$ cat src/rtl/mcu_pkg.sv
// Shared types and constants for the main control unit of the cipher datapath.
package mcu_pkg;

    typedef enum logic [3:0] {
        NOKEY     = 4'd0,
        KEY_START = 4'd1,
        KEYGEN    = 4'd2,
        READY     = 4'd3,
        ACCEPT    = 4'd4,
        WAIT_DATA = 4'd5,
        DEQ       = 4'd6,
        PROCESS   = 4'd7,
        ENQ       = 4'd8
    } mcu_state_t;

    localparam int STAT_BUSY    = 3;
    localparam int STAT_KEYNEED = 2;
    localparam int STAT_MODE    = 1;
    localparam int STAT_OVF     = 0;

    localparam logic [3:0] STATUS_RESET = 4'b0100;

endpackage

$ cat src/rtl/mcu.sv
// Main control unit: key generation sequencing, mode latch and RX->cipher->TX block flow.
// Optional sticky RX overflow flag on status_bits[0] when MCU_RX_OVERFLOW_EN is defined.
module mcu
    import mcu_pkg::*;
(
    input  logic       clk,
    input  logic       n_reset,
    input  logic       generation_done,
    input  logic       key_in,
    input  logic       is_encryption_pulse,
    input  logic       is_decryption_pulse,
    input  logic       emptyRx,
    input  logic       fullRx,
    input  logic       emptyTx,
    input  logic       fullTx,
    input  logic       data_done,
    output logic       accepted,
    output logic       is_encrypt,
    output logic       read_fifo,
    output logic       rcv_deq,
    output logic       trans_enq,
    output logic       mcu_key_in,
    output logic [3:0] status_bits
);

    mcu_state_t state_q, state_d;
    logic       is_encrypt_q, is_encrypt_d;
    logic       one_mode;
    logic       ovf;

    // Simultaneous encrypt/decrypt commands are contradictory and ignored.
    assign one_mode = is_encryption_pulse ^ is_decryption_pulse;

    always_ff @(posedge clk or posedge n_reset) begin
        if (n_reset) begin
            state_q      <= NOKEY;
            is_encrypt_q <= 1'b0;
        end else begin
            state_q      <= state_d;
            is_encrypt_q <= is_encrypt_d;
        end
    end

    always_comb begin
        state_d      = state_q;
        is_encrypt_d = is_encrypt_q;
        unique case (state_q)
            NOKEY:     if (key_in) state_d = KEY_START;
            KEY_START: state_d = KEYGEN;
            KEYGEN:    if (generation_done) state_d = READY;
            READY: begin
                if (key_in) begin
                    state_d = KEY_START;
                end else if (one_mode) begin
                    is_encrypt_d = is_encryption_pulse;
                    state_d      = ACCEPT;
                end
            end
            ACCEPT:    state_d = WAIT_DATA;
            WAIT_DATA: begin
                if (key_in) begin
                    state_d = KEY_START;
                end else if (one_mode) begin
                    is_encrypt_d = is_encryption_pulse;
                    state_d      = ACCEPT;
                end else if (!emptyRx && !fullTx) begin
                    state_d = DEQ;
                end
            end
            DEQ:       state_d = PROCESS;
            PROCESS:   if (data_done) state_d = ENQ;
            ENQ:       state_d = WAIT_DATA;
            default:   state_d = NOKEY;
        endcase
    end

`ifdef MCU_RX_OVERFLOW_EN
    logic ovf_q, ovf_d;
    logic unused_ok;

    // A full RX in the same cycle as ACCEPT still counts as a fresh overflow.
    assign ovf_d = (ovf_q && (state_q != ACCEPT)) || fullRx;

    always_ff @(posedge clk or posedge n_reset) begin
        if (n_reset) ovf_q <= 1'b0;
        else         ovf_q <= ovf_d;
    end

    assign ovf       = ovf_q;
    assign unused_ok = emptyTx;
`else
    logic unused_ok;
    assign ovf       = 1'b0;
    assign unused_ok = ^{emptyTx, fullRx};
`endif

    assign accepted   = (state_q == ACCEPT);
    assign mcu_key_in = (state_q == KEY_START);
    assign rcv_deq    = (state_q == DEQ);
    assign read_fifo  = (state_q == DEQ);
    assign trans_enq  = (state_q == ENQ);
    assign is_encrypt = is_encrypt_q;

    assign status_bits[STAT_BUSY]    = (state_q == KEY_START) || (state_q == KEYGEN) ||
                                       (state_q == DEQ) || (state_q == PROCESS) ||
                                       (state_q == ENQ);
    assign status_bits[STAT_KEYNEED] = (state_q == NOKEY) || (state_q == KEY_START) ||
                                       (state_q == KEYGEN);
    assign status_bits[STAT_MODE]    = is_encrypt_q;
    assign status_bits[STAT_OVF]     = ovf;

endmodule

$ cat config.mk
export PLATFORM = asap7
export DESIGN_NAME = mcu
export DESIGN_NICKNAME = d
export VERILOG_FILES = /design/src/rtl/mcu_pkg.sv /design/src/rtl/mcu.sv
export SDC_FILE = /design/constraint.sdc
export NUM_CORES = 1
export LEC_CHECK = 0
export ABC_AREA = 1
export BUFFER_PORTS_ARGS = -buffer_cell BUFx2_ASAP7_75t_R
export CORE_AREA = 1 1 5.2 5.4
export CORNER = TC
export DETAILED_ROUTE_END_ITERATION = 16
export DIE_AREA = 0 0 6.2 6.4
export GPL_TIMING_DRIVEN = 0
export PLACE_DENSITY_LB_ADDON = 0.15
export SLEW_MARGIN = 10
export SYNTH_ARGS = -nofsm -noshare
export SYNTH_HDL_FRONTEND = slang
export SYNTH_SLANG_ARGS = --single-unit
$ cat constraint.sdc
# times in ps, capacitances in fF
create_clock -name clk -period 392 [get_ports clk]
set_input_delay 19.6 -clock clk [delete_from_list [all_inputs] [get_ports clk]]
set_output_delay 19.6 -clock clk [all_outputs]
set_load 1 [all_outputs]
# --- Word-level counts from Yosys, hierarchy flattened ---
# Index checks and enable logic that the tools add are counted.
classes:
  reduce_logical: 14
  eq_ne: 13
  muxes: 9
  bitwise: 2
op_table:
  columns: ["op", "count"]
  rows:
  - ["2-to-1 mux 4 bit", 8]
  - ["case mux 4 bit (8 select lines)", 1]
  - ["== test 4 x 3 -> 1 bit, second input constant", 4]
  - ["== test 4 x 2 -> 1 bit, second input constant", 2]
  - ["logical OR 1 bit", 6]
  - ["inequality test 2 bit, second input constant", 3]
  - ["AND reduction 5 bit", 1]
  - ["== test 4 x 1 -> 1 bit, second input constant", 1]
  - ["== test 4 bit, second input constant", 1]
  - ["zero test 4 bit", 1]
  - ["inequality test 4 bit, second input constant", 1]
  - ["OR reduction 2 bit", 2]
  - ["inequality test 3 bit, second input constant", 1]
  - ["AND reduction 3 bit", 1]
  - ["zero test 1 bit", 2]
  - ["logical AND 1 bit", 1]
  - ["NOT 1 bit", 1]
  - ["bitwise XOR 1 bit", 1]
totals:
  word_cells: 40
  output_inout_bits: 10
  register_bits: 5
  input_bits: 11

# --- Depth between registers and ports, before layout ---
# Gate-level depths: netlist (run 1).
logic_depth:
  ltp_word: 6
  mapped_depth: 8
  mapped_depth_nobuf: 7

# --- Worst setup path before layout (run 1) ---
# No wires, ideal clock.
synth_timing:
  path_type: "reg2reg"
  start: "reg state_q[3]"
  end: "reg state_q[1]"
  t_arrival_ps: 197.7
  path_stages_with_launch: 8
  synth_period_minus_slack_ps: 222.2
  setup_slack_ps: 169.8
  required_time_ps: 367.5
  n_path_buf: 0
  setup_ps: 24.5
  cell_sequence: "DFFASRHQNx1 INVx1 NOR2x2 NAND2x2 NOR2x1 OAI21x1 NAND2x1 OAI21x1"
synth_between:
  elab_chain_cells: 3
synth_lines:
  columns: ["item", "line_no", "text"]
  rows:
  - ["start, declared", "mcu.sv:26", "mcu_state_t state_q, state_d;"]
  - ["start signal, assigned", "mcu.sv:39", "state_q <= state_d;"]
  - ["== test 4 x 3 -> 1 bit, or another cell as far along", "mcu.sv:47", "unique case (state_q)"]
  - ["inequality test 4 bit (no line), or another cell as far along", null, null]
  - ["AND reduction 5 bit (no line) or case mux 4 bit (8 select lines) (tied branches)", null, null]
# Parallel ways exist; a longest one is shown, timed or not.
# A chain may end at the register's enable or synchronous reset.

# --- Final worst setup path (run 1) ---
layout_timing:
  start: "reg state_q[2]"
  end: "out status_bits[3]"
layout_between:
  elab_chain_cells: 5
layout_lines:
  columns: ["item", "line_no", "text"]
  rows:
  - ["== test 4 x 1 -> 1 bit or == test 4 x 2 -> 1 bit (tied branches)", "mcu.sv:104", "assign status_bits[STAT_BUSY] = (state_q == KEY_START) || (state_q == KEYGEN) ||"]
  - ["logical OR 1 bit (2 in series)", "mcu.sv:104", null]
  - ["logical OR 1 bit", "mcu.sv:105", "(state_q == DEQ) || (state_q == PROCESS) ||"]
  - ["logical OR 1 bit (*)", "mcu.sv:105", null]
  - ["end, declared", "mcu.sv:23", "output logic [3:0] status_bits"]
# Every way passes the cells marked *; elsewhere a longest branch is shown, timed or not.

==> metrics.yaml, run 1 <==
grt_pass1_wl_um: 247
rows: 16
track_usage_pct: 5.03
clock_sinks: 5
ys_ff_latch: 5
fin_crit_ps: 259
slowest_stage: "DFFASRHQNx1"
ff_latch_area_sq_um: 1.90
maxCapViolations: 0
cts.path.max_buffers: 2
synth_cells: 81
m4_length_um: 16
grt_pass1_vias: 675
grt_max_degree: 8
insertion_delay_ps: 35
ir_drop_v: 0.00502
slew_headroom_pct: 82.2
crit_start: "state_q[2]$_DFFE_PP0P_"
synthAdderAreaFrac_pct: 0
clkPwrFrac_pct: 9.8
cts-root-buf: "BUFx2"
grt_overflow: 0
synth_comb_area_leader: "simple AND/OR/NAND/NOR gates"
crit_path_end_kind: "primary output"
h-tree-depth: 1
antenna_cells: 0
seq_power_share_pct: 16.2
wl_m3_um: 66
worstPathArrival_ps: 240
slew_viol_final: 0
viasPerCell: 4.84
fp.dieArea_sq_um: 39.7
cts_tree: "done"
drive_gt1_share_pct: 39.3
r2r_cells: 7
slowest_delay_ps: 78
r2r_slack_ps: 158
startpoint_type: "flop"
p_int_mw: 0.0845
hold_viol: 0
clkTransAtPathRegs_ps: 12
final_common_cell: "BUFx2"
nFillCells: 123
drt-initial-drc-count: 21
setup_viol: 0
fin_crit_sh_pct: 66.2
vias: 673
wirelength_um: 139
setup_tns_ps: 0
worst_slew_pin_slew_ps: 56.8
synth_compound_area_share_pct: 21.6
p_leak_nw: 8.94
port-buffer-count: 17
synth_xor_area_share_pct: 1.79
area_growth_pct: 30.2
core_sq_um: 18.0
crit_type: "reg2out"
nets: 119
rsz0062_at_grt: "no"
synth_area_sq_um: 8.97
dp_hpwl_um: 129
antenna_left: 0
routabilityCongestion: 0.467
skew_ps: 1.48
cts_setup_buffers: 0
cp_max_fo: 5
die_x_um: 6.20
dr.pass1.iters: 2
synth_top_area_cell: "DFFASRHQNx1"
ys_types: 23
cts_buffers: 3
status: "completed"
wl_m2_um: 49
yosysWarningCount: 1
r2r-start: "state_q[3]$_DFFE_PP0P_"
utilization_pct: 65.0
start_util_pct: 49.9
worstPathRequired_ps: 372
io_pins: 21
layout_common_cells: "25 x BUFx2, 14 x INVx1, 9 x OAI21x1"
endpoint: "status_bits[3]"
netSwitchingFraction_pct: 48.1
wl_per_cell_um: 1.00
power_frac_comb_pct: 74.0
synth.top_cell.area_share_pct: 21.1
r2r-end: "state_q[1]$_DFFE_PP0P_"
die_h_um: 6.40
drc: 0
max_freq_mhz: 3850
hold_class: "in2async"
synth.top_cells.by_area: "DFFASRHQNx1 21%, OAI21x1 12%, NAND2x1 7.8%"
multi_input_area_sq_um: 5.58
power_switching_mw: 0.0782
ys_seq_area_share_pct: 21.1
avgSynthCellArea_sq_um: 0.111
crit_chain: "AND2x2, AO22x1, OR3x1, BUFx2"
synthSimpleGateAreaFrac_pct: 38.9
power.density_nw_per_um2: 13900
==> power by group through the flow <==
| stage | logic [mW] | clock network [mW] | registers [mW] |
|---|---|---|---|
| floorplan | 0.100 | 0 | 0.0262 |
| global placement | 0.121 | 0 | 0.0265 |
| detailed placement | 0.121 | 0 | 0.0265 |
| CTS | 0.121 | 0.0163 | 0.0263 |
| global route | 0.127 | 0.0173 | 0.0265 |
| finish | 0.120 | 0.0160 | 0.0263 |
==> synthesized netlist by cell type <==
library cell and instances:
AOI21x1 5, BUFx6f 3, INVx1 14, AND3x1 3, NOR3x1 1, INVx2 1, DFFASRHQNx1 5, OAI21x1 9
NOR2x1 8, NAND3x1 2, AND2x2 6, TIEHIx1 1, AO22x1 1, AND2x4 1, OR3x1 1, NAND2x1 8
TIELOx1 1, AO21x1 2, XNOR2x2 1, NOR2x2 3, INVx3 1, NAND2x2 1, BUFx2 3
==> state kept, by name, indices dropped and copies added, names as in the netlist <==
name        flops
state_q         4
is_encrypt      1
==> worst min-delay path by stage <==
stage,from,endpoint,slack (ps),depth (start not counted)
floorplan,n_reset,is_encrypt$_DFFE_PP0P_,9,1
global placement,n_reset,state_q[0]$_DFFE_PP0P_,27,2
detailed placement,n_reset,state_q[0]$_DFFE_PP0P_,28,2
CTS,n_reset,state_q[2]$_DFFE_PP0P_,7,3
global route,n_reset,is_encrypt$_DFFE_PP0P_,7,3
finish,n_reset,state_q[2]$_DFFE_PP0P_,7,3
==> routing by layer <==
layer / global-route usage [%] / part of all wire, %
M4: 3.18 / 12
M3: 9.87 / 47
M5: 2.05 / 4.3
M7: 0 / 0
M6: 0 / 0
M2: 9.71 / 35
==> kinds of logic after synthesis <==
logic type,after synthesis
AOI/OAI and AO/OA,17
xor gates and xnor gates,1
buffers and inverters,22
DFF,5
other,2
and+or+nand+nor,34
==> area by class of cell <==
class	instances	area share [%]
Clock buffer	4	2.50
Tap cell	32	7.99
Buffer	6	5.62
Tie cell	6	2.25
Sequential cell	5	16.2
Multi-Input combinational cell	52	47.8
Inverter	16	6.37
Timing Repair Buffer	18	11.2
==> worst max-delay path, delay by kind of cell, from the launching register on <==
kind                   cells  cell delay (ps)
DFF                        1               78
buffers and inverters      1               20
AOI/OAI and AO/OA          1               36
and+or+nand+nor            2               71
==> timing repair <==
item                      in CTS  in global routing
hold endpoints to repair       5                  0
hold buffers                   1                  0
gates resized for setup        0                  0
==> per-stage QoR <==
stage               worst slack, ps  cell area, sq um  power, mW  hold WS, ps  cells
detailed placement              156              11.3      0.148         28.0    134
finish                          133              11.7      0.163         7.38    139
global route                    126              11.7      0.171         6.80    139
global placement                157              11.3      0.147         27.3    134
floorplan                       170              9.14      0.126         9.11     85
CTS                             133              11.7      0.164         7.23    139
Note: power is estimated with default switching activity, not from simulation.
==> run 2, diff against run 1 <==
--- a/config.mk
+++ b/config.mk
@@ -7,10 +7,10 @@
 export LEC_CHECK = 0
 export ABC_AREA = 1
 export BUFFER_PORTS_ARGS = -buffer_cell BUFx2_ASAP7_75t_R
-export CORE_AREA = 1 1 5.2 5.4
+export CORE_AREA = 1 1 5.3 5.5
 export CORNER = TC
 export DETAILED_ROUTE_END_ITERATION = 16
-export DIE_AREA = 0 0 6.2 6.4
+export DIE_AREA = 0 0 6.3 6.5
 export GPL_TIMING_DRIVEN = 0
 export PLACE_DENSITY_LB_ADDON = 0.15
 export SLEW_MARGIN = 10
==> constraint.sdc (replaced) <==
# times in ps, capacitances in fF
create_clock -name clk -period 240 [get_ports clk]
set_input_delay 12 -clock clk [delete_from_list [all_inputs] [get_ports clk]]
set_output_delay 12 -clock clk [all_outputs]
set_load 1 [all_outputs]
==> run 2 against run 1 <==
Effect of this change: total power up 100%; die area up 3.2%; sequential power up 57%; critical path depth up 1; first-iteration DRC count down 52%; register-to-register slack worse by 150 ps; core utilization up 6.1 points; clock power up 66%; design area up 12%; combinational power up 120%.
==> metrics.yaml, run 2 (same netlist as run 1, synthesis figures left out) <==
setup_tns_ps: 0
port-buffer-count: 17
grt_pass1_wl_um: 281
track_usage_pct: 5.13
wirelength_um: 163
status: "completed"
drt-initial-drc-count: 10
drive_gt1_share_pct: 48.3
grt_max_degree: 7
hold_viol: 0
crit_type: "reg2out"
cp_max_fo: 3
cts_tree: "done"
drc: 0
worstPathArrival_ps: 226
start_util_pct: 48.7
ir_drop_v: 0.00806
hold_class: "in2async"
total_power_mw: 0.331
crit_path_end_kind: "primary output"
insertion_delay_ps: 35
rsz0062_at_grt: "yes"
design_area_sq_um: 13.1
power.density_nw_per_um2: 25200
dpl_cell_area_sq_um: 11.3
clkTransAtPathRegs_ps: 12
slew_viol_final: 0
skew_ps: 1.48
h-tree-depth: 1
final_common_cell: "BUFx2"
fin_crit_ps: 238
cts-root-buf: "BUFx2"
dr.pass1.iters: 2
routabilityCongestion: 0.458
io_pins: 21
clock_sinks: 5
slew_headroom_pct: 86.7
vias: 737
antenna_left: 0
largest_reg_flops: 4
setup_viol: 0
maxCapViolations: 0
holdWs_ps: 0.494
max_freq_mhz: 4190
cts_buffers: 3
grt_overflow: 0
wl_per_cell_um: 1.07
area_growth_pct: 46.2
viasPerCell: 4.85
nets: 132
cts.path.max_buffers: 2
worst_slew_pin_slew_ps: 42.7
core_sq_um: 18.4
antenna_cells: 0
rows: 16
fp.dieArea_sq_um: 41.0
worstPathRequired_ps: 228
grt_pass1_vias: 721
nFillCells: 115
startpoint_type: "flop"
fin_crit_sh_pct: 99.4
die_x_um: 6.30
dp_hpwl_um: 133
die_h_um: 6.50
top_register: "state_q"
layout_common_cells: "24 x BUFx2, 13 x INVx1, 12 x BUFx3"
p_leak_nw: 11.1
## run 2: cell types whose count changed in the layout (fill, tap and decap cells not counted), sizes merged
cell,delta
BUF,+13
## run 2: final timing paths
check	from	to	slack [ps]	cells past startpoint
max	state_q[3]$_DFFE_PP0P_	status_bits[3]	2	5
min	n_reset	state_q[3]$_DFFE_PP0P_	0.5	3
max reg2reg	state_q[0]$_DFFE_PP0P_	state_q[2]$_DFFE_PP0P_	7	7
min reg2reg	is_encrypt$_DFFE_PP0P_	is_encrypt$_DFFE_PP0P_	69	3
max in group asynchronous	n_reset	state_q[1]$_DFFE_PP0P_	228	3
min in group clk	is_encryption_pulse	is_encrypt$_DFFE_PP0P_	3	3
## run 2: layer usage
metal  part of all wire (%)  wire length [um]  track usage, %
M2                       38                62            10.9
M3                       49                80            10.7
M4                      6.7                11            1.00
M5                      5.5                 9            2.22
M6                        0                 0               0
M7                        0                 0               0
## run 2: what timing repair did
item / in CTS / in global routing
pin swaps: 3 / 3
setup buffers: 7 / 7
hold endpoints to repair: 5 / 0
hold buffers: 1 / 0
setup endpoints to repair: 1 / 3
gates resized for setup: 2 / 6
## run 2: worst max-delay path, stage by stage, from the launching register on
cell,delay [ps]
DFFASRHQNx1,69
BUFx3,28
BUFx3,18
AO22x2,27
OR3x1,30
BUFx3,19
## run 2: area by class of cell
class                      count  area, sq um  area share [%]
inverter                      16        0.773            5.90
multi-input combinational     52         5.72            43.6
tie                            6        0.262            2.00
buffer                         5        0.510            3.89
timing repair buffer          32         2.73            20.8
sequential                     5         1.90            14.5
clock buffer                   4        0.292            2.22
tap                           32        0.933            7.12
## run 2: metrics by stage
step                      instances  utilization [%]  worst slack, ps
after global placement          134             61.4             4.42
after CTS                       146             67.2           0.0462
after floorplan                  85                -             17.8
after detailed placement        134             61.4             2.48
final                           152             71.1             1.55
after global routing            152             71.1            -2.65
## run 2: where the power goes
part	switching [mW]	total [mW]	internal, mW
sequential	0.00499	0.0413	0.0363
combinational	0.130	0.263	0.133
clock	0.00996	0.0266	0.0167
total	0.144	0.331	0.186
==> run 3, diff against run 2 <==
--- a/config.mk
+++ b/config.mk
@@ -13,6 +13,7 @@
 export DIE_AREA = 0 0 6.3 6.5
 export GPL_TIMING_DRIVEN = 0
 export PLACE_DENSITY_LB_ADDON = 0.15
+export SETUP_SLACK_MARGIN = 5.0
 export SLEW_MARGIN = 10
 export SYNTH_ARGS = -nofsm -noshare
 export SYNTH_HDL_FRONTEND = slang
==> run 3 against run 2 <==
Effect of this change: fmax grew 1.2%; count of clock-buffer cells in the layout is the same; global-route usage grew 0.12 points; core utilization grew 1.1 points; worst hold slack lost 0.32 ps; die area is the same; first-iteration DRC count shrank 90%; total power grew 1.2%; via count grew 0.14%; sequential power is essentially flat; critical path type is now reg2reg.
==> metrics.yaml, run 3 (same netlist as run 1, synthesis figures left out) <==
crit_chain: "INVx2, NOR2x2, BUFx6f, NAND3x1, INVx1, NOR2x1, NAND2x1, OAI21x1"
h-tree-depth: 1
viasPerCell: 4.82
power_frac_comb_pct: 79.7
power.density_nw_per_um2: 25100
wirelength_um: 157
slew_viol_final: 0
die_x_um: 6.30
vias: 738
antenna_left: 0
design_area_sq_um: 13.3
drt-initial-drc-count: 1
final_common_cell: "BUFx2"
slowest_delay_ps: 72
drc: 0
port-buffer-count: 17
fin_crit_sh_pct: 98.2
fp.dieArea_sq_um: 41.0
setup_tns_ps: 0
power_switching_mw: 0.144
holdWs_ps: 0.173
insertion_delay_ps: 35
max_freq_mhz: 4240
cts_buffers: 3
clkPwrFrac_pct: 7.9
startpoint_type: "flop"
crit_path_end_kind: "flop"
r2r-end: "state_q[1]$_DFFE_PP0P_"
wl_per_cell_um: 1.03
top_register: "state_q"
grt_pass1_vias: 733
crit_type: "reg2reg"
nFillCells: 110
slew_headroom_pct: 86.0
dpl_cell_area_sq_um: 11.3
setup_viol: 0
worst_slew_pin_slew_ps: 44.8
skew_ps: 1.49
worstPathRequired_ps: 256
cp_max_fo: 6
dp_hpwl_um: 133
layout_common_cells: "24 x BUFx2, 13 x INVx1, 11 x BUFx3"
grt_overflow: 0
io_pins: 21
r2r_slack_ps: 4
p_leak_nw: 11.5
ir_drop_v: 0.00798
r2r_cells: 8
track_usage_pct: 5.25
nets: 133
clock_sinks: 5
cts.path.max_buffers: 2
status: "completed"
r2r-start: "state_q[3]$_DFFE_PP0P_"
netSwitchingFraction_pct: 43.2
worst_slack_ps: 4.38
dr.pass1.iters: 2
seq_power_share_pct: 12.3
rsz0062_at_grt: "yes"
largest_reg_flops: 4
grt_max_degree: 7
clkTransAtPathRegs_ps: 12
dp_slack_ps: 2.48
maxCapViolations: 0
grt_pass1_wl_um: 286
rows: 16
cts_tree: "done"
cts-root-buf: "BUFx2"
hold_class: "in2async"
fin_crit_ps: 236
slowest_stage: "DFFASRHQNx1"
drive_gt1_share_pct: 48.8
worstPathArrival_ps: 252
start_util_pct: 48.7
core_sq_um: 18.4
antenna_cells: 0
total_power_mw: 0.335
hold_viol: 0
area_growth_pct: 48.4
routabilityCongestion: 0.458
p_int_mw: 0.190
die_h_um: 6.50
run 3: cell count changes in the layout (fill, tap and decap cells not counted):
cell	delta
BUFx3	-1
BUFx6f	+2
run 3: metrics by stage:
| step | utilization (%) | std cells |
|---|---|---|
| finish | 72.2 | 153 |
| global route | 72.2 | 153 |
| CTS | 71.0 | 151 |
| detailed placement | 61.4 | 134 |
| global placement | 61.4 | 134 |
| floorplan | - | 85 |
run 3: layout make-up:
cell class	count	area, sq um	area share, %
plain buffers	5	0.510	3.83
clock buffers	4	0.292	2.19
inverters	16	0.773	5.81
multi-input cells	52	5.72	42.9
flip-flops and latches	5	1.90	14.2
well taps	32	0.933	7.01
tie cells	6	0.262	1.97
repair buffers	33	2.93	22.0
run 3: worst max-delay path: cells and delay by family, from the launching register on:
| kind | cells | cell delay [ps] |
|---|---|---|
| flops | 1 | 72 |
| compound gates | 1 | 15 |
| simple gates | 4 | 71 |
| buf+inv | 3 | 57 |
run 3: layer usage:
layer | wire [um] | share of wire [%] | vias to the layer above | global-route usage [%]
M7 | 0 | 0 | - | 0
M6 | 0 | 0 | 0 | 0
M5 | 9 | 5.7 | 0 | 2.22
M4 | 10 | 6.4 | 10 | 1.00
M3 | 76 | 48 | 28 | 11.1
M2 | 61 | 39 | 383 | 11.2
M1 | - | - | 317 | -
run 3: what timing repair did:
action | CTS | global route
hold buffers | 1 | 0
pin swaps | 4 | 1
setup buffers | 13 | 2
resized for setup | 7 | 1
setup endpoints to repair | 2 | 4
hold endpoints to repair | 5 | 0
run 3: worst max path at each step:
stage | startpoint | cells after the start | to | slack [ps]
3_5_place_dp | state_q[3]$_DFFE_PP0P_ | 7 | state_q[1]$_DFFE_PP0P_ | 2
5_1_grt | state_q[3]$_DFFE_PP0P_ | 8 | state_q[1]$_DFFE_PP0P_ | -3
6_report | state_q[3]$_DFFE_PP0P_ | 8 | state_q[1]$_DFFE_PP0P_ | 4
4_1_cts | state_q[0]$_DFFE_PP0P_ | 6 | status_bits[3] | 5
3_3_place_gp | state_q[3]$_DFFE_PP0P_ | 7 | state_q[1]$_DFFE_PP0P_ | 4
2_1_floorplan | state_q[3]$_DFFE_PP0P_ | 7 | state_q[1]$_DFFE_PP0P_ | 18
run 3: power by group through the flow:
stage | logic (mW) | clock network, mW | registers, mW
global placement | 0.197 | 0 | 0.0433
floorplan | 0.164 | 0 | 0.0428
CTS | 0.262 | 0.0264 | 0.0414
detailed placement | 0.198 | 0 | 0.0434
finish | 0.267 | 0.0265 | 0.0413
global route | 0.279 | 0.0277 | 0.0419
